File: src/rtl/pipe_ctrl_if.sv
// rtl/pipe_ctrl_if.sv - pipeline controller signal bundle (predictor, decode, execute, memory, controls)
interface pipe_ctrl_if;
    logic        jump_taken_predict;
    logic [29:0] jump_target_predict;
    logic        imem_ready;
    logic        dmem_ready;
    logic        id_valid;
    logic        id_uncond_jump;
    logic [31:0] uncond_jump_addr_id;
    logic [31:0] cond_jump_addr_id;
    logic [4:0]  id_rs;
    logic [4:0]  id_rt;
    logic        id_uses_rt;
    logic        id_md_start;
    logic        ex_valid;
    logic        ex_cond_branch;
    logic        ex_branch_taken;
    logic        ex_load;
    logic        ex_mem_op;
    logic [4:0]  ex_rd;
    logic        stall_pc;
    logic        stall_if_id;
    logic        flush_if_id;
    logic        flush_id_ex;
    logic        uncond_jump_predict_fail_id;
    logic        cond_jump_predict_fail_ex;
    logic        cond_jump_taken_ex;
    logic        md_busy;
    logic        bp_update_valid;
    logic        bp_update_taken;

    modport master (
        output jump_taken_predict, jump_target_predict, imem_ready, dmem_ready,
               id_valid, id_uncond_jump, uncond_jump_addr_id, cond_jump_addr_id,
               id_rs, id_rt, id_uses_rt, id_md_start, ex_valid, ex_cond_branch,
               ex_branch_taken, ex_load, ex_mem_op, ex_rd,
        input  stall_pc, stall_if_id, flush_if_id, flush_id_ex,
               uncond_jump_predict_fail_id, cond_jump_predict_fail_ex,
               cond_jump_taken_ex, md_busy, bp_update_valid, bp_update_taken
    );

    modport slave (
        input  jump_taken_predict, jump_target_predict, imem_ready, dmem_ready,
               id_valid, id_uncond_jump, uncond_jump_addr_id, cond_jump_addr_id,
               id_rs, id_rt, id_uses_rt, id_md_start, ex_valid, ex_cond_branch,
               ex_branch_taken, ex_load, ex_mem_op, ex_rd,
        output stall_pc, stall_if_id, flush_if_id, flush_id_ex,
               uncond_jump_predict_fail_id, cond_jump_predict_fail_ex,
               cond_jump_taken_ex, md_busy, bp_update_valid, bp_update_taken
    );
endinterface

File: src/rtl/pipe_ctrl.sv
// rtl/pipe_ctrl.sv - stall/flush/redirect controller with mul/div FSM; optional PIPE_CTRL_PERF_EN counters
module pipe_ctrl #(
    parameter int MD_LAT = 32
) (
    input  logic        clk,
    input  logic        rst,
    pipe_ctrl_if.slave  bus
`ifdef PIPE_CTRL_PERF_EN
    ,
    output logic [31:0] perf_mispredict,
    output logic [31:0] perf_stall
`endif
);
    typedef enum logic [1:0] {MD_IDLE, MD_BUSY, MD_DONE} md_state_t;

    localparam logic [7:0] MD_LOAD = 8'(MD_LAT - 1);

    md_state_t   md_state, md_next;
    logic [7:0]  md_cnt, md_cnt_next;

    logic        pred_taken_id, pred_taken_ex;
    logic [29:0] pred_target_id, pred_target_ex;
    logic [31:0] cond_addr_ex;

    logic md_busy_c, freeze, ex_fail, id_fail_raw, id_fail, load_use, id_ex_adv;
    logic ex_cti, id_cti_upd;
    logic stall_pc_c, stall_if_id_c, flush_if_id_c, flush_id_ex_c;
    logic bp_valid_c, bp_taken_c;

    assign md_busy_c = (md_state == MD_BUSY) & ~rst;
    assign freeze    = ~bus.imem_ready | (bus.ex_mem_op & ~bus.dmem_ready)
                     | (md_busy_c & bus.id_md_start);

    // A non-branch in EX that was predicted taken is a false BTB hit and must redirect too
    assign ex_fail = bus.ex_valid &
                     ((bus.ex_cond_branch &
                       ((bus.ex_branch_taken != pred_taken_ex) |
                        (bus.ex_branch_taken & (pred_target_ex != cond_addr_ex[31:2])))) |
                      (~bus.ex_cond_branch & pred_taken_ex));

    assign id_fail_raw = bus.id_valid & bus.id_uncond_jump &
                         (~pred_taken_id | (pred_target_id != bus.uncond_jump_addr_id[31:2]));
    assign id_fail     = id_fail_raw & ~ex_fail;

    assign load_use = bus.ex_valid & bus.ex_load & (bus.ex_rd != 5'd0) & bus.id_valid &
                      ((bus.ex_rd == bus.id_rs) | (bus.id_uses_rt & (bus.ex_rd == bus.id_rt))) &
                      ~(ex_fail | id_fail);

    // A stalled ID jump would otherwise train the predictor twice
    assign ex_cti     = bus.ex_valid & bus.ex_cond_branch;
    assign id_cti_upd = bus.id_valid & bus.id_uncond_jump & ~ex_fail & ~load_use;

    always_comb begin
        stall_pc_c    = 1'b0;
        stall_if_id_c = 1'b0;
        flush_if_id_c = 1'b0;
        flush_id_ex_c = 1'b0;
        bp_valid_c    = 1'b0;
        bp_taken_c    = 1'b0;
        if (rst) begin
            stall_pc_c    = 1'b1;
            stall_if_id_c = 1'b1;
            flush_if_id_c = 1'b1;
        end else if (freeze) begin
            stall_pc_c    = 1'b1;
            stall_if_id_c = 1'b1;
        end else begin
            stall_pc_c    = load_use;
            stall_if_id_c = load_use;
            flush_if_id_c = ex_fail | id_fail;
            flush_id_ex_c = ex_fail | load_use;
            bp_valid_c    = ex_cti | id_cti_upd;
            bp_taken_c    = ex_cti ? bus.ex_branch_taken : id_cti_upd;
        end
    end

    assign id_ex_adv = ~freeze & ~flush_id_ex_c;

    assign bus.stall_pc                    = stall_pc_c;
    assign bus.stall_if_id                 = stall_if_id_c;
    assign bus.flush_if_id                 = flush_if_id_c;
    assign bus.flush_id_ex                 = flush_id_ex_c;
    assign bus.uncond_jump_predict_fail_id = id_fail & ~rst;
    assign bus.cond_jump_predict_fail_ex   = ex_fail & ~rst;
    assign bus.cond_jump_taken_ex          = ex_cti & bus.ex_branch_taken & ~rst;
    assign bus.md_busy                     = md_busy_c;
    assign bus.bp_update_valid             = bp_valid_c;
    assign bus.bp_update_taken             = bp_taken_c;

    always_ff @(posedge clk) begin
        if (rst) begin
            pred_taken_id  <= 1'b0;
            pred_target_id <= '0;
        end else if (flush_if_id_c) begin
            pred_taken_id  <= 1'b0;
            pred_target_id <= '0;
        end else if (!stall_if_id_c) begin
            pred_taken_id  <= bus.jump_taken_predict;
            pred_target_id <= bus.jump_target_predict;
        end
    end

    always_ff @(posedge clk) begin
        if (rst || flush_id_ex_c) begin
            pred_taken_ex  <= 1'b0;
            pred_target_ex <= '0;
            cond_addr_ex   <= '0;
        end else if (!freeze) begin
            pred_taken_ex  <= pred_taken_id;
            pred_target_ex <= pred_target_id;
            cond_addr_ex   <= bus.cond_jump_addr_id;
        end
    end

    // The counter runs through freezes; only the issuing side is held
    always_ff @(posedge clk) begin
        if (rst) begin
            md_state <= MD_IDLE;
            md_cnt   <= '0;
        end else begin
            md_state <= md_next;
            md_cnt   <= md_cnt_next;
        end
    end

    always_comb begin
        md_next     = md_state;
        md_cnt_next = md_cnt;
        case (md_state)
            MD_IDLE: begin
                if (bus.id_md_start && id_ex_adv) begin
                    md_next     = MD_BUSY;
                    md_cnt_next = MD_LOAD;
                end
            end
            MD_BUSY: begin
                if (md_cnt == 8'd0) md_next = MD_DONE;
                else                md_cnt_next = md_cnt - 8'd1;
            end
            MD_DONE: md_next = MD_IDLE;
            default: md_next = MD_IDLE;
        endcase
    end

`ifdef PIPE_CTRL_PERF_EN
    always_ff @(posedge clk) begin
        if (rst) begin
            perf_mispredict <= '0;
            perf_stall      <= '0;
        end else begin
            if (!freeze && (ex_fail || id_fail)) perf_mispredict <= perf_mispredict + 32'd1;
            if (stall_pc_c)                      perf_stall      <= perf_stall + 32'd1;
        end
    end
`endif
endmodule

File: src/flat_wrapper.sv
// flat-port wrapper written by rule: the top's interface ports become plain ports
module pipe_ctrl_flat 
#(
    parameter int MD_LAT = 32
)
  (clk, rst, bus_jump_taken_predict, bus_jump_target_predict, bus_imem_ready, bus_dmem_ready, bus_id_valid, bus_id_uncond_jump, bus_uncond_jump_addr_id, bus_cond_jump_addr_id, bus_id_rs, bus_id_rt, bus_id_uses_rt, bus_id_md_start, bus_ex_valid, bus_ex_cond_branch, bus_ex_branch_taken, bus_ex_load, bus_ex_mem_op, bus_ex_rd, bus_stall_pc, bus_stall_if_id, bus_flush_if_id, bus_flush_id_ex, bus_uncond_jump_predict_fail_id, bus_cond_jump_predict_fail_ex, bus_cond_jump_taken_ex, bus_md_busy, bus_bp_update_valid, bus_bp_update_taken);
  pipe_ctrl_if bus_i ();
  input  logic clk;
  input  logic rst;
  input wire logic [$bits(bus_i.jump_taken_predict)-1:0] bus_jump_taken_predict;
  input wire logic [$bits(bus_i.jump_target_predict)-1:0] bus_jump_target_predict;
  input wire logic [$bits(bus_i.imem_ready)-1:0] bus_imem_ready;
  input wire logic [$bits(bus_i.dmem_ready)-1:0] bus_dmem_ready;
  input wire logic [$bits(bus_i.id_valid)-1:0] bus_id_valid;
  input wire logic [$bits(bus_i.id_uncond_jump)-1:0] bus_id_uncond_jump;
  input wire logic [$bits(bus_i.uncond_jump_addr_id)-1:0] bus_uncond_jump_addr_id;
  input wire logic [$bits(bus_i.cond_jump_addr_id)-1:0] bus_cond_jump_addr_id;
  input wire logic [$bits(bus_i.id_rs)-1:0] bus_id_rs;
  input wire logic [$bits(bus_i.id_rt)-1:0] bus_id_rt;
  input wire logic [$bits(bus_i.id_uses_rt)-1:0] bus_id_uses_rt;
  input wire logic [$bits(bus_i.id_md_start)-1:0] bus_id_md_start;
  input wire logic [$bits(bus_i.ex_valid)-1:0] bus_ex_valid;
  input wire logic [$bits(bus_i.ex_cond_branch)-1:0] bus_ex_cond_branch;
  input wire logic [$bits(bus_i.ex_branch_taken)-1:0] bus_ex_branch_taken;
  input wire logic [$bits(bus_i.ex_load)-1:0] bus_ex_load;
  input wire logic [$bits(bus_i.ex_mem_op)-1:0] bus_ex_mem_op;
  input wire logic [$bits(bus_i.ex_rd)-1:0] bus_ex_rd;
  output wire logic [$bits(bus_i.stall_pc)-1:0] bus_stall_pc;
  output wire logic [$bits(bus_i.stall_if_id)-1:0] bus_stall_if_id;
  output wire logic [$bits(bus_i.flush_if_id)-1:0] bus_flush_if_id;
  output wire logic [$bits(bus_i.flush_id_ex)-1:0] bus_flush_id_ex;
  output wire logic [$bits(bus_i.uncond_jump_predict_fail_id)-1:0] bus_uncond_jump_predict_fail_id;
  output wire logic [$bits(bus_i.cond_jump_predict_fail_ex)-1:0] bus_cond_jump_predict_fail_ex;
  output wire logic [$bits(bus_i.cond_jump_taken_ex)-1:0] bus_cond_jump_taken_ex;
  output wire logic [$bits(bus_i.md_busy)-1:0] bus_md_busy;
  output wire logic [$bits(bus_i.bp_update_valid)-1:0] bus_bp_update_valid;
  output wire logic [$bits(bus_i.bp_update_taken)-1:0] bus_bp_update_taken;
  assign bus_i.jump_taken_predict = bus_jump_taken_predict;
  assign bus_i.jump_target_predict = bus_jump_target_predict;
  assign bus_i.imem_ready = bus_imem_ready;
  assign bus_i.dmem_ready = bus_dmem_ready;
  assign bus_i.id_valid = bus_id_valid;
  assign bus_i.id_uncond_jump = bus_id_uncond_jump;
  assign bus_i.uncond_jump_addr_id = bus_uncond_jump_addr_id;
  assign bus_i.cond_jump_addr_id = bus_cond_jump_addr_id;
  assign bus_i.id_rs = bus_id_rs;
  assign bus_i.id_rt = bus_id_rt;
  assign bus_i.id_uses_rt = bus_id_uses_rt;
  assign bus_i.id_md_start = bus_id_md_start;
  assign bus_i.ex_valid = bus_ex_valid;
  assign bus_i.ex_cond_branch = bus_ex_cond_branch;
  assign bus_i.ex_branch_taken = bus_ex_branch_taken;
  assign bus_i.ex_load = bus_ex_load;
  assign bus_i.ex_mem_op = bus_ex_mem_op;
  assign bus_i.ex_rd = bus_ex_rd;
  assign bus_stall_pc = bus_i.stall_pc;
  assign bus_stall_if_id = bus_i.stall_if_id;
  assign bus_flush_if_id = bus_i.flush_if_id;
  assign bus_flush_id_ex = bus_i.flush_id_ex;
  assign bus_uncond_jump_predict_fail_id = bus_i.uncond_jump_predict_fail_id;
  assign bus_cond_jump_predict_fail_ex = bus_i.cond_jump_predict_fail_ex;
  assign bus_cond_jump_taken_ex = bus_i.cond_jump_taken_ex;
  assign bus_md_busy = bus_i.md_busy;
  assign bus_bp_update_valid = bus_i.bp_update_valid;
  assign bus_bp_update_taken = bus_i.bp_update_taken;
  pipe_ctrl #(.MD_LAT(MD_LAT)) u_core (.clk(clk), .rst(rst), .bus(bus_i));
endmodule
File: config.mk
export PLATFORM = asap7
export DESIGN_NAME = pipe_ctrl_flat
export DESIGN_NICKNAME = d
export VERILOG_FILES = /design/src/rtl/pipe_ctrl_if.sv /design/src/rtl/pipe_ctrl.sv /design/src/flat_wrapper.sv
export SDC_FILE = /design/constraint.sdc
export NUM_CORES = 1
export LEC_CHECK = 0
export BUFFER_PORTS_ARGS = -buffer_cell BUFx2_ASAP7_75t_R
export CAP_MARGIN = 40
export CORE_UTILIZATION = 49
export CORNER = TC
export CTS_BUF_LIST = BUFx8_ASAP7_75t_R
export DETAILED_ROUTE_END_ITERATION = 8
export PLACE_DENSITY = 0.87
export SLEW_MARGIN = 10
export SYNTH_ARGS = -nofsm -noshare
export SYNTH_HDL_FRONTEND = slang
export SYNTH_SLANG_ARGS = --single-unit
File: constraint.sdc
# times in ps, capacitances in fF
create_clock -name clk -period 400 [get_ports clk]
set_input_delay 80 -clock clk [delete_from_list [all_inputs] [get_ports clk]]
set_output_delay 80 -clock clk [all_outputs]
set_load 2 [all_outputs]
File: asap7_excerpts/config.mk
# Excerpt of asap7/config.mk
# A value set with ?= is a default, which the design's own settings replace.
export DONT_USE_CELLS          = *x1p*_ASAP7* *xp*_ASAP7*
export DONT_USE_CELLS          += SDF* ICG*
export IO_PLACER_H             ?= M4
export IO_PLACER_V             ?= M5
export PLACE_DENSITY ?= 0.60
export MIN_ROUTING_LAYER       ?= M2
export MIN_CLK_ROUTING_LAYER   ?= M4
export MAX_ROUTING_LAYER       ?= M7
File: asap7_excerpts/tech.lef
# Excerpt of asap7/lef/asap7_tech_1x_201209.lef
LAYER M2
  TYPE ROUTING ;
  DIRECTION HORIZONTAL ;
  WIDTH 0.018 ;
  PITCH 0.045 0.036 ;
END M2
LAYER M3
  TYPE ROUTING ;
  DIRECTION VERTICAL ;
  PITCH 0.036 ;
  WIDTH 0.018 ;
END M3
LAYER M4
  TYPE ROUTING ;
  DIRECTION HORIZONTAL ;
  PITCH 0.048 ;
  WIDTH 0.024 ;
END M4
LAYER M5
  TYPE ROUTING ;
  DIRECTION VERTICAL ;
  PITCH 0.048 ;
  WIDTH 0.024 ;
END M5
LAYER M6
  TYPE ROUTING ;
  DIRECTION HORIZONTAL ;
  PITCH 0.064 ;
  WIDTH 0.032 ;
END M6
LAYER M7
  TYPE ROUTING ;
  DIRECTION VERTICAL ;
  PITCH 0.064 ;
  WIDTH 0.032 ;
  TYPE ROUTING ;
  DIRECTION VERTICAL ;
END M7
# Excerpt of asap7/lef/asap7sc7p5t_28_R_1x_220121a.lef
SITE asap7sc7p5t
  CLASS CORE ;
  SIZE 0.054 BY 0.270 ;
END asap7sc7p5t
File: asap7_excerpts/setRC.tcl
# Excerpt of asap7/setRC.tcl
# Resistance in kohm and capacitance in fF, per um of wire. Final timing uses extracted values instead.
set_layer_rc -layer M2 -resistance 4.62311E-02 -capacitance 1.84542E-01
set_layer_rc -layer M3 -resistance 3.63251E-02 -capacitance 1.53955E-01
set_layer_rc -layer M4 -resistance 2.03083E-02 -capacitance 1.89434E-01
set_layer_rc -layer M5 -resistance 1.93005E-02 -capacitance 1.71593E-01
set_layer_rc -layer M6 -resistance 1.18619E-02 -capacitance 1.76146E-01
set_layer_rc -layer M7 -resistance 1.25311E-02 -capacitance 1.47030E-01
set_wire_rc -signal -resistance 3.23151E-02 -capacitance 1.73323E-01
set_wire_rc -clock -resistance 5.13971E-02 -capacitance 1.44549E-01
File: asap7_excerpts/cells.lib
/* Excerpt of the cell library that the flow read, with its values unchanged. It holds, for a
   selection of cell families, the type with the most instances after synthesis (run 1). Some cells
   of the worst setup path after synthesis (run 1) are included. Delay tables are given for some
   arcs of that path. Where several tables fit an arc's edges, the slowest sets its delay; tables
   that set no delay on this path are left out. Units and nominal conditions, the same in each file,
   are given once. Everything else is left out. */
/* asap7/lib/NLDM/asap7sc7p5t_AO_RVT_TT_nldm_211120.lib.gz */
library (asap7sc7p5t_AO_RVT_TT_nldm_211120) {
  delay_model : table_lookup;
  capacitive_load_unit (1,ff);
  leakage_power_unit : "1pW";
  time_unit : "1ps";
  voltage_unit : "1V";
  nom_temperature : 25;
  nom_voltage : 0.7;
  operating_conditions (PVT_0P7V_25C) {
    process : 1;
    temperature : 25;
    voltage : 0.7;
  }
  lu_table_template (delay_template_7x7_x1) {
    variable_1 : input_net_transition;
    variable_2 : total_output_net_capacitance;
  }
  cell (AO21x1_ASAP7_75t_R) {
    area : 0.08748;
    leakage_power () {
      value : 121.333;
    }
    pin (Y) {
      direction : output;
      function : "(A1 * A2) + (B)";
    }
    pin (A1) {
      direction : input;
      capacitance : 0.556025;
    }
    pin (A2) {
      direction : input;
      capacitance : 0.57002;
    }
    pin (B) {
      direction : input;
      capacitance : 0.570737;
    }
  }
  cell (AO221x2_ASAP7_75t_R) {
    area : 0.16038;
    pin (Y) {
      direction : output;
      function : "(A1 * A2) + (B1 * B2) + (C)";
      timing () {
        related_pin : "B2";
        timing_sense : positive_unate;
        timing_type : combinational;
        when : "(A1 * !A2 * B1 * !C)";
        cell_fall (delay_template_7x7_x1) {
          index_1 ("5, 10, 20, 40, 80, 160, 320");
          index_2 ("1.44, 2.88, 5.76, 11.52, 23.04, 46.08, 92.16");
          values ( \
            "34.0559, 38.2271, 44.8608, 55.8822, 75.6383, 113.47, 188.447", \
            "35.3223, 39.481, 46.1092, 57.1692, 76.9246, 114.756, 189.735", \
            "38.0671, 42.2351, 48.8747, 59.9385, 79.7053, 117.549, 192.516", \
            "44.2672, 48.423, 55.0303, 66.0543, 85.8249, 123.657, 198.634", \
            "54.6943, 58.9421, 65.6575, 76.8153, 96.5328, 134.469, 209.443", \
            "69.1386, 73.6496, 80.6285, 91.8607, 111.798, 149.868, 224.88", \
            "88.2979, 93.3634, 100.853, 112.578, 132.66, 170.662, 245.934" \
          );
        }
      }
    }
    pin (A1) {
      direction : input;
      capacitance : 0.47135;
    }
    pin (A2) {
      direction : input;
      capacitance : 0.437134;
    }
    pin (B1) {
      direction : input;
      capacitance : 0.517559;
    }
    pin (B2) {
      direction : input;
      capacitance : 0.484716;
    }
    pin (C) {
      direction : input;
      capacitance : 0.481283;
    }
  }
}
/* asap7/lib/NLDM/asap7sc7p5t_INVBUF_RVT_TT_nldm_220122.lib.gz */
library (asap7sc7p5t_INVBUF_RVT_TT_nldm_211120) {
  lu_table_template (delay_template_7x7_x1) {
    variable_1 : input_net_transition;
    variable_2 : total_output_net_capacitance;
  }
  cell (BUFx2_ASAP7_75t_R) {
    area : 0.0729;
    pin (Y) {
      direction : output;
      function : "A";
      timing () {
        related_pin : "A";
        timing_sense : positive_unate;
        timing_type : combinational;
        cell_rise (delay_template_7x7_x1) {
          index_1 ("5, 10, 20, 40, 80, 160, 320");
          index_2 ("1.44, 2.88, 5.76, 11.52, 23.04, 46.08, 92.16");
          values ( \
            "17.1391, 20.4947, 26.5415, 38.1179, 60.9729, 106.576, 197.685", \
            "18.9382, 22.2233, 28.3809, 39.8884, 62.7182, 108.327, 199.436", \
            "22.2077, 25.515, 31.5351, 43.0399, 65.9169, 111.526, 202.637", \
            "27.6291, 31.04, 37.1229, 48.6769, 71.4952, 117.088, 208.215", \
            "34.9755, 38.488, 44.615, 56.2311, 79.1033, 124.755, 215.846", \
            "44.65, 48.4698, 54.6971, 66.3408, 89.2373, 135.164, 226.117", \
            "56.8816, 61.3067, 67.9985, 79.7046, 102.412, 148.057, 239.265" \
          );
        }
      }
    }
    pin (A) {
      direction : input;
      capacitance : 0.534279;
    }
  }
  cell (INVx1_ASAP7_75t_R) {
    area : 0.04374;
    leakage_power () {
      value : 51.1588;
    }
    pin (Y) {
      direction : output;
      function : "!A";
    }
    pin (A) {
      direction : input;
      capacitance : 0.619928;
    }
  }
}
/* asap7/lib/NLDM/asap7sc7p5t_SEQ_RVT_TT_nldm_220123.lib */
library (asap7sc7p5t_SEQ_RVT_TT_nldm_220123) {
  cell (DFFHQNx1_ASAP7_75t_R) {
    area : 0.2916;
    leakage_power () {
      value : 229.737;
    }
    pin (QN) {
      direction : output;
      function : "IQN";
    }
    pin (CLK) {
      direction : input;
      capacitance : 0.474736;
    }
    pin (D) {
      direction : input;
      capacitance : 0.558822;
    }
    ff (IQN,IQNN) {
      clocked_on : "CLK";
      next_state : "!D";
    }
  }
}
/* asap7/lib/NLDM/asap7sc7p5t_SIMPLE_RVT_TT_nldm_211120.lib.gz */
library (asap7sc7p5t_SIMPLE_RVT_TT_nldm_211120) {
  lu_table_template (delay_template_7x7_x1) {
    variable_1 : input_net_transition;
    variable_2 : total_output_net_capacitance;
  }
  cell (AND3x1_ASAP7_75t_R) {
    area : 0.08748;
    leakage_power () {
      value : 100.76;
    }
    pin (Y) {
      direction : output;
      function : "(A * B * C)";
    }
    pin (A) {
      direction : input;
      capacitance : 0.589755;
    }
    pin (B) {
      direction : input;
      capacitance : 0.553015;
    }
    pin (C) {
      direction : input;
      capacitance : 0.55229;
    }
  }
  cell (NAND2x1_ASAP7_75t_R) {
    area : 0.08748;
    leakage_power () {
      value : 91.2355;
    }
    pin (Y) {
      direction : output;
      function : "(!A) + (!B)";
    }
    pin (A) {
      direction : input;
      capacitance : 0.990183;
    }
    pin (B) {
      direction : input;
      capacitance : 0.990331;
    }
  }
  cell (OR4x1_ASAP7_75t_R) {
    area : 0.10206;
    pin (Y) {
      direction : output;
      function : "(A) + (B) + (C) + (D)";
      timing () {
        related_pin : "A";
        timing_sense : positive_unate;
        timing_type : combinational;
        cell_fall (delay_template_7x7_x1) {
          index_1 ("5, 10, 20, 40, 80, 160, 320");
          index_2 ("0.72, 1.44, 2.88, 5.76, 11.52, 23.04, 46.08");
          values ( \
            "31.7586, 35.8419, 42.4204, 53.4668, 73.1916, 110.874, 185.607", \
            "32.5444, 36.6141, 43.2247, 54.2586, 73.9771, 111.687, 186.401", \
            "34.8746, 38.9533, 45.5377, 56.5837, 76.3293, 114.017, 188.751", \
            "40.6072, 44.657, 51.1899, 62.2446, 81.9758, 119.677, 194.4", \
            "49.3428, 53.5045, 60.4767, 71.8602, 91.7959, 129.553, 204.302", \
            "62.3564, 66.7744, 73.6248, 84.9738, 105.066, 143.264, 217.928", \
            "81.5583, 86.2878, 93.4991, 105.023, 125.225, 163.369, 238.772" \
          );
        }
      }
    }
    pin (A) {
      direction : input;
      capacitance : 0.596175;
    }
    pin (B) {
      direction : input;
      capacitance : 0.551855;
    }
    pin (C) {
      direction : input;
      capacitance : 0.547777;
    }
    pin (D) {
      direction : input;
      capacitance : 0.567232;
    }
  }
}
## Cells and area after synthesis (run 1), for the excerpt's cell types

Instances and area:

| cell | count | total area (um^2) |
|---|---|---|
| DFFHQNx1 | 102 | 29.743 |
| NAND2x1 | 72 | 6.299 |
| AO21x1 | 69 | 6.036 |
| INVx1 | 48 | 2.100 |
| AND3x1 | 37 | 3.237 |
| BUFx2 | 32 | 2.333 |
| OR4x1 | 14 | 1.429 |
| AO221x2 | 1 | 0.160 |
| types not in the excerpt (29) | 235 | 28.402 |
| total | 610 | 79.738 |

## Worst setup path after synthesis (run 1), arc by arc

No wires, ideal clock.

| start of the path | value |
|---|---|
| path kind | input to output |
| arrival at the input port | 80.0 ps |

Arcs:

| cell | arc | edges | slew at the input (ps) | output load (fF) | arc delay (ps) |
|---|---|---|---|---|---|
| AO22x1 | B1->Y | fall->fall | 0.0 | 0.55 | 22.6 |
| OR4x1 | C->Y | fall->fall | 10.6 | 0.59 | 36.4 |
| OR4x1 | A->Y | fall->fall | 13.1 | 0.51 | 32.1 |
| OR5x2 | E->Y | fall->fall | 12.5 | 4.15 | 66.1 |
| AO221x2 | B2->Y | fall->fall | 30.3 | 6.22 | 52.9 |
| NAND2x2 | B->Y | fall->rise | 30.7 | 3.49 | 21.4 |
| BUFx6f | A->Y | rise->rise | 24.3 | 7.18 | 24.3 |
| BUFx2 | A->Y | rise->rise | 15.1 | 2.00 | 21.9 |

| end of the path | value |
|---|---|
| data arrival time | 357.7 ps |
| required time | 320.0 ps |
| slack | -37.7 ps |

==> flow_metrics.py, run 1 <==
metrics = {
    "synthesis": {
        "syn_area_um2": 79.7,
        "netlist-cell-type-count": 37,
        "yosysTopAreaCell": "DFFHQNx1",
        "synth_nets": 733,
        "seq_area_frac_synth_pct": 37.3,
        "ys_ff_latch": 102,
        "syn-instance-count": 610,
        "yosys_warnings": 1,
        "synth_area_leaders": "DFFHQNx1 (37%), NAND2x1 (7.9%), AO21x1 (7.6%)",
        "synth_top_cell_area_share_pct": 37.3,
        "syn_area_per_cell_um2": 0.131,
    },
    "sta": {
        "whs_ps": 53.6,
        "skew_ps": 4.04,
        "max-slew-margin-rel_pct": 59.1,
        "rsz0062_at_grt": "true",
        "setup_slack_ps": -78.1,
        "slew_violations": 0,
        "max_slew.worst_pin.slew_ps": 131,
        "finalSetupViolCount": 54,
        "final.period_utilization_pct": 120,
        "max_freq_mhz": 2090,
        "hold_violations": 0,
        "period_minus_slack_ps": 478,
    },
    "drt": {
        "wl_m4_um": 224,
        "dr_wl_m3_um": 817,
        "vias_per_cell": 6.99,
        "routed_wirelength_mm": 1.77,
        "m2_length_um": 653,
        "drt-initial-drc-count": 138,
        "antenna_left": 0,
        "dr_total_vias": 6197,
        "wire_per_inst_um": 2.00,
        "dr.pass1.iters": 4,
        "drc_errors": 0,
    },
    "place": {
        "placed_cells": 868,
        "dp_hpwl_mm": 1.38,
        "place_area_um2": 95.6,
        "gp_congestion": 0.548,
        "numPortBuffers": 128,
    },
    "critical_path": {
        "critPathKind": "reg2out",
        "cp-end-kind": "output port",
        "critPathMaxFanout": 3,
        "crit_path_cell_trace": "AO22x1 > OR4x1 > OR4x1 > OR5x2 > OR2x2 > AO32x1 > OA211x2 > BUFx6f",
        "max_stage_delay_ps": 63,
        "crit_top_cell": "OR4x1",
        "required_ps": 320,
        "start_kind": "flop",
        "crit_arrival_ps": 398,
        "crit_slowest_cell": "DFFHQNx1",
    },
    "floorplan": {
        "io_pins": 133,
        "fp-row-count": 46,
        "die_w_um": 14.8,
        "coreArea_um2": 158,
        "dieArea_um2": 218,
        "die_h_um": 14.8,
        "initial_core_util_pct": 50.6,
    },
    "global_route": {
        "grt_pass1_wl_mm": 2.77,
        "grt_pass1_vias": 5886,
        "grt_max_degree": 71,
        "grt_overflow": 0,
        "track_usage_pct": 10.1,
    },
    "final_layout": {
        "antenna_cells": 0,
        "nNetsFinal": 912,
        "stdcell_count": 886,
        "finish.instance_area_um2": 98.7,
        "syn_to_final_growth_pct": 23.8,
        "layout_commonest_cell": "BUFx2",
        "layout_common_cells": "BUFx2 (122), DFFHQNx1 (102), BUFx3 (77)",
        "drive_gt1_share_pct": 42.6,
    },
    "power_and_ir_drop": {
        "switching_share_pct": 28.4,
        "power_frac_seq_pct": 47.4,
        "p_switching_mw": 0.208,
        "vdd_ir_drop_max_uv": 2420,
        "leakagePower_nw": 88.8,
        "clock_power_share_pct": 26.5,
        "power_density_nw_per_um2": 7440,
        "p_comb_share_pct": 26.1,
        "p_int_mw": 0.525,
    },
    "cts": {
        "htreeDepth": 3,
        "clk_pin_slew_ps": 21,
        "clk_path_buf_depth": 2,
        "cts_tree": "done",
        "cts_sinks": 102,
        "cts_buffers": 9,
        "worstSkewPairLatency_ps": 56,
        "clockRootBuffer": "BUFx8",
    },
    "status": {
        "violations": "setup timing",
        "status": "complete, but fails checks",
    },
    "job": {
        "drv_cap": 0,
    },
    "min_path": {
        "min_path_type": "in2reg",
    },
}
[worst max-delay path, delay by kind of cell (launching register included)]
family	cells	cell delay (ps)
buffers and inverters	1	19
AND/OR/NAND/NOR	4	160
flip-flops	1	63
AO/OA/AOI/OAI	3	100
[cell families after synthesis]
kind of cell / count (synthesis) / share of synthesized area [%]
AO/OA/AOI/OAI: 142 / 19.1
XOR/XNOR: 53 / 10.8
flip-flops: 102 / 37.3
AND/OR/NAND/NOR: 222 / 25.7
buffers and inverters: 91 / 7.02
[power groups by stage]
stage / logic, mW / clock network (mW) / registers (mW)
3_5_place_dp: 0.187 / 0 / 0.360
5_1_grt: 0.199 / 0.205 / 0.349
6_report: 0.191 / 0.195 / 0.348
2_1_floorplan: 0.132 / 0 / 0.360
4_1_cts: 0.190 / 0.195 / 0.348
3_3_place_gp: 0.184 / 0 / 0.359
[per-stage QoR]
stage	util (%)	TNS, ps	power [mW]	setup WS (ps)
final	62.6	-689	0.734	-78.1
after global routing	62.6	-859	0.753	-88.9
after CTS	62.4	-469	0.733	-80.6
after detailed placement	60.7	-3093	0.547	-54.8
after global placement	60.7	-2821	0.543	-52.7
after floorplan	-	-71.4	0.492	-33.4
[layer usage]
layer	vias up	track usage, %	part of all wire [%]
M1	2463	-	-
M3	464	19.3	46
M4	69	3.15	13
M2	3201	23.2	37
M5	0	3.57	4.3
M6	0	0	0
M7	-	0	0
[synth_stat cells]
master and count:
AOI21x1 4, INVx2 1, AOI211x1 5, BUFx3 6, AO22x1 8, OAI22x1 6
AND4x1 36, OA21x2 7, OAI21x1 2, BUFx2 32, OR2x2 2, AO221x2 1
OA211x2 35, AND3x1 37, AND2x2 13, AO221x1 2, AO32x1 1, DFFHQNx1 102
XNOR2x1 9, OR5x2 1, XOR2x2 26, AND2x4 1, AO21x1 69, OR4x1 14
AOI22x1 1, AOI221x1 1, XNOR2x2 18, NAND2x1 72, OR4x2 1, NAND2x2 1
INVx1 48, NOR2x1 31, BUFx6f 4, OR3x1 7, OR5x1 4, AND4x2 1
AND5x1 1
[state kept, by name (all words and copies together), names as in the netlist]
name	cells
u_core.cond_addr_ex	30
u_core.md_state	2
u_core.pred_target_ex	30
u_core.pred_taken_id	1
u_core.pred_taken_ex	1
u_core.pred_target_id	30
u_core.md_cnt	8
[area by class of cell]
cell class                 instances  area [um2]
clock inverter                     7       0.598
tap                               92        2.68
multi-input combinational        417        44.5
fill                             756        58.9
timing repair buffer             210        17.4
clock buffer                       9        1.57
sequential                       102        29.7
inverter                          49        2.19
[path summary, 6_finish.rpt]
path | start | cells after the start | slack [ps] | to
setup / recovery | u_core.pred_target_id[2]$_SDFFE_PP0N_ | 8 | -78 | bus_bp_update_taken
hold / removal | bus_jump_target_predict[24] | 2 | 54 | u_core.pred_target_id[24]$_SDFFE_PP0N_
setup reg to reg | u_core.pred_target_id[2]$_SDFFE_PP0N_ | 10 | -11 | u_core.pred_target_ex[29]$_SDFFE_PP0N_
hold reg to reg | u_core.pred_target_ex[7]$_SDFFE_PP0N_ | 2 | 69 | u_core.pred_target_ex[7]$_SDFFE_PP0N_
[repair_timing]
action                     in CTS  in global routing
setup buffers                   1                  1
pin swaps                      12                  7
gates resized for setup        13                  7
hold buffers                    0                  0
setup endpoints to repair      68                 87
(Power assumes the default switching activity.)
==> inputs of run 2 (changes only) <==
--- a/config.mk
+++ b/config.mk
@@ -7,11 +7,12 @@
 export LEC_CHECK = 0
 export BUFFER_PORTS_ARGS = -buffer_cell BUFx2_ASAP7_75t_R
 export CAP_MARGIN = 40
-export CORE_UTILIZATION = 49
+export CORE_UTILIZATION = 50
 export CORNER = TC
 export CTS_BUF_LIST = BUFx8_ASAP7_75t_R
 export DETAILED_ROUTE_END_ITERATION = 8
-export PLACE_DENSITY = 0.87
+export HOLD_SLACK_MARGIN = 15.0
+export PLACE_DENSITY = 0.88
 export SLEW_MARGIN = 10
 export SYNTH_ARGS = -nofsm -noshare
 export SYNTH_HDL_FRONTEND = slang
==> run 2 against run 1 <==
  * The flow still finishes with violations (setup timing)
  * Non-clock buffer count grew 19
  * Sequential power hardly changed
  * Global-route usage rose by 0.37 points
  * Power up 0.55%
  * Cell count rose by 2.0%
  * Combinational power increased by 3%
  * Via count grew 3.1%
  * Critical path type unchanged
  * Largest power group unchanged
==> flow_metrics.py, run 2 (synthesis results as in run 1) <==
metrics = {
    "status": {
        "status": "complete, but fails checks",
        "violations": "setup timing",
    },
    "place": {
        "placed_cells": 870,
        "dp_hpwl_mm": 1.38,
        "numPortBuffers": 128,
        "gp_congestion": 0.558,
    },
    "critical_path": {
        "required_ps": 320,
        "cp-end-kind": "output port",
        "crit_slowest_cell": "DFFHQNx1",
        "cp-startpoint": "u_core.pred_target_id[2]$_SDFFE_PP0N_",
        "cp_num_cells": 8,
        "crit_end": "bus_bp_update_taken",
        "r2r_end": "u_core.pred_target_ex[2]$_SDFFE_PP0N_",
        "rr_worst_depth": 12,
        "crit_path_cell_trace": "AO22x1 > OR4x1 > OR4x1 > OR5x2 > OR2x2 > AO32x1 > OA211x2 > BUFx6f",
        "max_stage_delay_ps": 64,
        "critPathMaxFanout": 4,
        "crit_buf_inv": 1,
        "cp_top_family": "simple AND/OR/NAND/NOR gates",
        "crit_arrival_ps": 397,
        "r2r_start": "u_core.pred_target_id[2]$_SDFFE_PP0N_",
        "start_kind": "flop",
        "crit_top_cell": "OR4x1",
        "critPathKind": "reg2out",
        "reg2reg_slack_ps": -12,
    },
    "power_and_ir_drop": {
        "finalPower_mw": 0.738,
        "vdd_ir_drop_max_uv": 2540,
        "leakagePower_nw": 97.7,
        "power_density_nw_per_um2": 7240,
    },
    "floorplan": {
        "dieArea_um2": 214,
        "die_h_um": 14.6,
        "fp-row-count": 46,
        "coreArea_um2": 156,
        "io_pins": 133,
        "initial_core_util_pct": 51.0,
        "die_w_um": 14.6,
    },
    "global_route": {
        "m2_usage_pct": 23.6,
        "grt_max_degree": 71,
        "gr-usage-m3_pct": 20.0,
        "grt_pass1_wl_mm": 2.86,
        "grt_overflow": 0,
        "m4_usage_pct": 3.41,
        "track_usage_pct": 10.4,
        "grt_busiest_layer": "M2",
        "grt_pass1_vias": 6030,
    },
    "final_layout": {
        "antenna_cells": 0,
        "fill_cells": 665,
        "layout_common_cells": "BUFx2 (120), DFFHQNx1 (102), BUFx3 (86)",
        "syn_to_final_growth_pct": 27.8,
        "nNetsFinal": 931,
        "stdcell_count": 904,
        "layout_commonest_cell": "BUFx2",
        "register_area_um2": 29.7,
        "drive_gt1_share_pct": 43.7,
        "reg_top3": "u_core.cond_addr_ex x30, u_core.pred_target_ex x30, u_core.pred_target_id x30",
        "multi_input_area_um2": 44.5,
    },
    "cts": {
        "htreeDepth": 3,
        "clockRootBuffer": "BUFx8",
        "cts_sinks": 102,
        "clk_path_buf_depth": 2,
        "cts_tree": "done",
        "clk_pin_slew_ps": 19,
        "cts_buffers": 9,
        "worstSkewPairLatency_ps": 57,
    },
    "min_path": {
        "min_path_type": "in2reg",
    },
    "drt": {
        "drt-initial-drc-count": 216,
        "antenna_left": 0,
        "vias_per_cell": 7.07,
        "dr_total_vias": 6390,
        "wire_per_inst_um": 2.12,
        "routed_wirelength_mm": 1.91,
        "dr.pass1.iters": 6,
        "drc_errors": 0,
    },
    "sta": {
        "max_slew.worst_pin.slew_ps": 143,
        "whs_ps": 54.3,
        "skew_ps": 5.27,
        "rsz0062_at_grt": "true",
        "finalSetupTns_ps": -574,
        "hold_violations": 0,
        "final.period_utilization_pct": 119,
        "setup_slack_ps": -77.3,
        "finalSetupViolCount": 22,
        "max-slew-margin-rel_pct": 55.4,
        "period_minus_slack_ps": 477,
        "max_freq_mhz": 2100,
        "slew_violations": 0,
    },
    "job": {
        "drv_cap": 0,
    },
}
run 2: cell types whose count changed in the layout (fill, tap and decap cells not counted):
cell | before | now
BUFx16f | 0 | 1
BUFx2 | 122 | 120
INVx6 | 2 | 1
INVx2 | 1 | 3
BUFx3 | 77 | 86
BUFx8 | 9 | 10
INVx3 | 6 | 2
INVx1 | 47 | 48
BUFx12f | 2 | 8
BUFx6f | 7 | 12
run 2: worst register-to-register path, stage delays in order (launching register included):
cell and delay (ps):
DFFHQNx1 64, AO22x1 33, OR4x1 37, OR4x1 35
OR5x2 56, BUFx3 26, AO21x1 21, AO21x2 31
BUFx6f 22, BUFx12f 21, BUFx6f 25, BUFx12f 18
AND4x1 18
run 2: final cells by class:
class | instances | share of cell area (%)
multi-input cells | 417 | 43.7
flip-flops and latches | 102 | 29.2
repair buffers | 229 | 20.3
well taps | 92 | 2.63
inverters | 49 | 2.16
clock buffers | 10 | 1.72
clock inverters | 5 | 0.329
run 2: worst min path at each step:
| stage | start | end | slack (ps) | cells past startpoint |
|---|---|---|---|---|
| finish | bus_jump_target_predict[12] | u_core.pred_target_id[12]$_SDFFE_PP0N_ | 54 | 2 |
| global route | bus_jump_target_predict[27] | u_core.pred_target_id[27]$_SDFFE_PP0N_ | 52 | 2 |
| CTS | bus_jump_target_predict[12] | u_core.pred_target_id[12]$_SDFFE_PP0N_ | 54 | 2 |
| detailed placement | u_core.pred_target_ex[3]$_SDFFE_PP0N_ | u_core.pred_target_ex[3]$_SDFFE_PP0N_ | 69 | 2 |
| global placement | u_core.pred_target_ex[4]$_SDFFE_PP0N_ | u_core.pred_target_ex[4]$_SDFFE_PP0N_ | 68 | 2 |
| floorplan | u_core.pred_target_ex[10]$_SDFFE_PP0N_ | u_core.pred_target_ex[10]$_SDFFE_PP0N_ | 67 | 2 |
run 2: per-stage QoR:
step / setup WS, ps / cell area (um2) / utilization, %
final: -77.3 / 102 / 65.2
after global routing: -88.6 / 102 / 65.2
after CTS: -82.8 / 98.6 / 63.1
after detailed placement: -60.5 / 95.8 / 61.3
after global placement: -57.7 / 95.8 / 61.3
after floorplan: -33.4 / 79.9 / -
run 2: report_power, final:
| group | internal [mW] | switching, mW | total [mW] | leakage (nW) |
|---|---|---|---|---|
| combinational | 0.114 | 0.0830 | 0.197 | 72.2 |
| clock | 0.0895 | 0.102 | 0.192 | 2.72 |
| sequential | 0.330 | 0.0188 | 0.349 | 22.8 |
| total | 0.534 | 0.204 | 0.738 | 97.7 |
run 2: metal layers:
layer,vias up,wire length (um)
M7,-,0
M6,0,0
M5,0,88
M4,78,226
M3,478,915
M2,3338,683
M1,2496,-
run 2: timing repair:
action,in CTS,in global routing
hold buffers,0,0
cloned,0,7
setup endpoints to repair,64,97
resized for setup,15,33
setup buffers,3,10
pin swaps,12,11
hold endpoints to repair,0,0
==> inputs of run 3 (changes only) <==
--- a/config.mk
+++ b/config.mk
@@ -5,14 +5,15 @@
 export SDC_FILE = /design/constraint.sdc
 export NUM_CORES = 1
 export LEC_CHECK = 0
-export BUFFER_PORTS_ARGS = -buffer_cell BUFx2_ASAP7_75t_R
+export ABC_CLOCK_PERIOD_IN_PS = 400
 export CAP_MARGIN = 40
 export CORE_UTILIZATION = 50
 export CORNER = TC
 export CTS_BUF_LIST = BUFx8_ASAP7_75t_R
 export DETAILED_ROUTE_END_ITERATION = 8
-export HOLD_SLACK_MARGIN = 15.0
-export PLACE_DENSITY = 0.88
+export DONT_BUFFER_PORTS = 1
+export HOLD_SLACK_MARGIN = 2.0
+export PLACE_DENSITY = 0.8
 export SLEW_MARGIN = 10
 export SYNTH_ARGS = -nofsm -noshare
 export SYNTH_HDL_FRONTEND = slang
==> run 3 against run 2 <==
  * Sequential power is essentially flat
  * Clock power up 2%
  * Sequential cell count did not move
  * Wire length fell by 8.4%
  * The flow still finishes with violations (setup timing)
  * Critical path type unchanged
  * Utilization fell by 8.5 points
  * Sequential share of layout area is 4.4 points higher
  * Maximum frequency grew 4.3%
  * Cell area shrank 13%
  * Global-route usage is 0.53 points lower
  * Power fell by 4.4%
==> flow_metrics.py, run 3 (synthesis results as in run 1) <==
metrics = {
    "status": {
        "status": "complete, but fails checks",
        "violations": "setup timing",
    },
    "sta": {
        "period_minus_slack_ps": 457,
        "slew_violations": 0,
        "max_slew.worst_pin.slew_ps": 127,
        "max-slew-margin-rel_pct": 60.2,
        "setup_slack_ps": -57.5,
        "finalSetupViolCount": 39,
        "max_freq_mhz": 2190,
        "whs_ps": 15.8,
        "skew_ps": 3.77,
        "hold_violations": 0,
        "final.period_utilization_pct": 114,
        "rsz0062_at_grt": "true",
    },
    "critical_path": {
        "crit_arrival_ps": 377,
        "max_stage_delay_ps": 61,
        "start_kind": "flop",
        "critPathMaxFanout": 3,
        "required_ps": 320,
        "crit_top_cell": "OR4x1",
        "crit_path_cell_trace": "XNOR2x1 > OR4x1 > OR4x1 > OR5x2 > OR2x2 > AO32x1 > OA211x2",
        "cp-end-kind": "output port",
        "critPathKind": "reg2out",
        "crit_slowest_cell": "OR5x2",
    },
    "global_route": {
        "grt_pass1_vias": 5291,
        "grt_overflow": 0,
        "grt_max_degree": 71,
        "grt_pass1_wl_mm": 2.67,
        "track_usage_pct": 9.91,
    },
    "min_path": {
        "min_path_type": "in2reg",
    },
    "cts": {
        "hold_buffers": 0,
        "cts_buffers": 9,
        "cts_sinks": 102,
        "clk_path_buf_depth": 2,
        "clockRootBuffer": "BUFx8",
        "worstSkewPairLatency_ps": 57,
        "clk_pin_slew_ps": 19,
        "cts_tree": "done",
        "htreeDepth": 3,
    },
    "job": {
        "drv_cap": 0,
    },
    "drt": {
        "drc_errors": 0,
        "wire_per_inst_um": 2.33,
        "highest_layer": "M5",
        "m2_length_um": 628,
        "wl_m4_um": 250,
        "drt-initial-drc-count": 154,
        "dr_total_vias": 5598,
        "antenna_left": 0,
        "vias_per_cell": 7.43,
        "dr.pass1.iters": 5,
        "dr_wl_m3_um": 772,
        "routed_wirelength_mm": 1.75,
    },
    "floorplan": {
        "coreArea_um2": 156,
        "io_pins": 133,
        "die_h_um": 14.6,
        "die_w_um": 14.6,
        "dieArea_um2": 214,
        "fp-row-count": 46,
        "initial_core_util_pct": 51.0,
    },
    "final_layout": {
        "syn_to_final_growth_pct": 11.1,
        "drive_gt1_share_pct": 31.2,
        "antenna_cells": 0,
        "nNetsFinal": 779,
        "reg_top3": "u_core.cond_addr_ex x30, u_core.pred_target_ex x30, u_core.pred_target_id x30",
        "final_util_pct": 56.7,
        "layout_common_cells": "DFFHQNx1 (102), NAND2x1 (72), AO21x1 (68), BUFx3 (68), INVx1 (46)",
        "layout_commonest_cell": "DFFHQNx1",
        "stdcell_count": 753,
    },
    "power_and_ir_drop": {
        "power_density_nw_per_um2": 7960,
        "leakagePower_nw": 78.8,
        "finalPower_mw": 0.706,
        "vdd_ir_drop_max_uv": 2850,
    },
    "place": {
        "dp_hpwl_mm": 1.33,
        "numPortBuffers": 0,
        "placed_cells": 718,
        "gp_congestion": 0.578,
    },
}
run 3: changes by cell type in the layout (fill, tap and decap cells not counted), moves of 2 or more:
cell     previous run  this run
INVx1              48        46
BUFx6f             12         6
BUFx12f             8         1
INVx4               0         2
BUFx4f              2         0
BUFx2             120         0
BUFx3              86        68
run 3: worst max-delay path: cells and delay by family (launching register included):
kind	cells	cell delay, ps
xor+xnor	1	28
compound gates	2	71
simple gates	4	160
flops	1	61
run 3: power breakdown:
group	total, mW	switching, mW	internal, mW
Sequential	0.349	0.0191	0.330
Combinational	0.161	0.0697	0.0908
Clock	0.196	0.105	0.0907
run 3: worst paths after layout:
kind	startpoint	end	slack, ps	cells after the start
worst max-delay path	u_core.pred_target_id[25]$_SDFFE_PP0N_	bus_bp_update_taken	-57	7
worst min-delay path	rst	u_core.md_cnt[3]$_SDFFE_PP0P_	16	1
worst max register to register	u_core.pred_target_id[25]$_SDFFE_PP0N_	u_core.pred_target_id[2]$_SDFFE_PP0N_	-18	10
worst min register to register	u_core.pred_target_ex[4]$_SDFFE_PP0N_	u_core.pred_target_ex[4]$_SDFFE_PP0N_	69	2
run 3: routing by layer:
metal / GRT usage (%) / vias to the layer above
M1: - / 2199
M2: 21.2 / 2944
M3: 17.9 / 376
M7: 0 / -
M4: 6.22 / 79
M5: 3.70 / 0
M6: 0 / 0
run 3: final cells by class:
class | count | area, um2
repair buffers | 76 | 7.19
clock inverters | 6 | 0.437
multi-input cells | 418 | 44.6
flip-flops and latches | 102 | 29.7
clock buffers | 10 | 1.75
fillers | 786 | 67.7
well taps | 92 | 2.68
inverters | 49 | 2.20
run 3: stage by stage:
stage               area, um2  setup WS, ps  setup TNS, ps
floorplan                79.9         -33.4          -71.4
global placement         84.3         -27.8           -538
detailed placement       84.3         -29.4           -598
CTS                      87.5         -59.9           -478
global route             88.6         -68.2           -941
finish                   88.6         -57.5           -628
run 3: what timing repair did:
item / CTS / global route
gates cloned: 1 / 2
setup buffers: 7 / 10
hold endpoints to repair: 0 / 0
pin swaps: 11 / 17
endpoints found under the setup margin: 38 / 39
resized for setup: 7 / 3
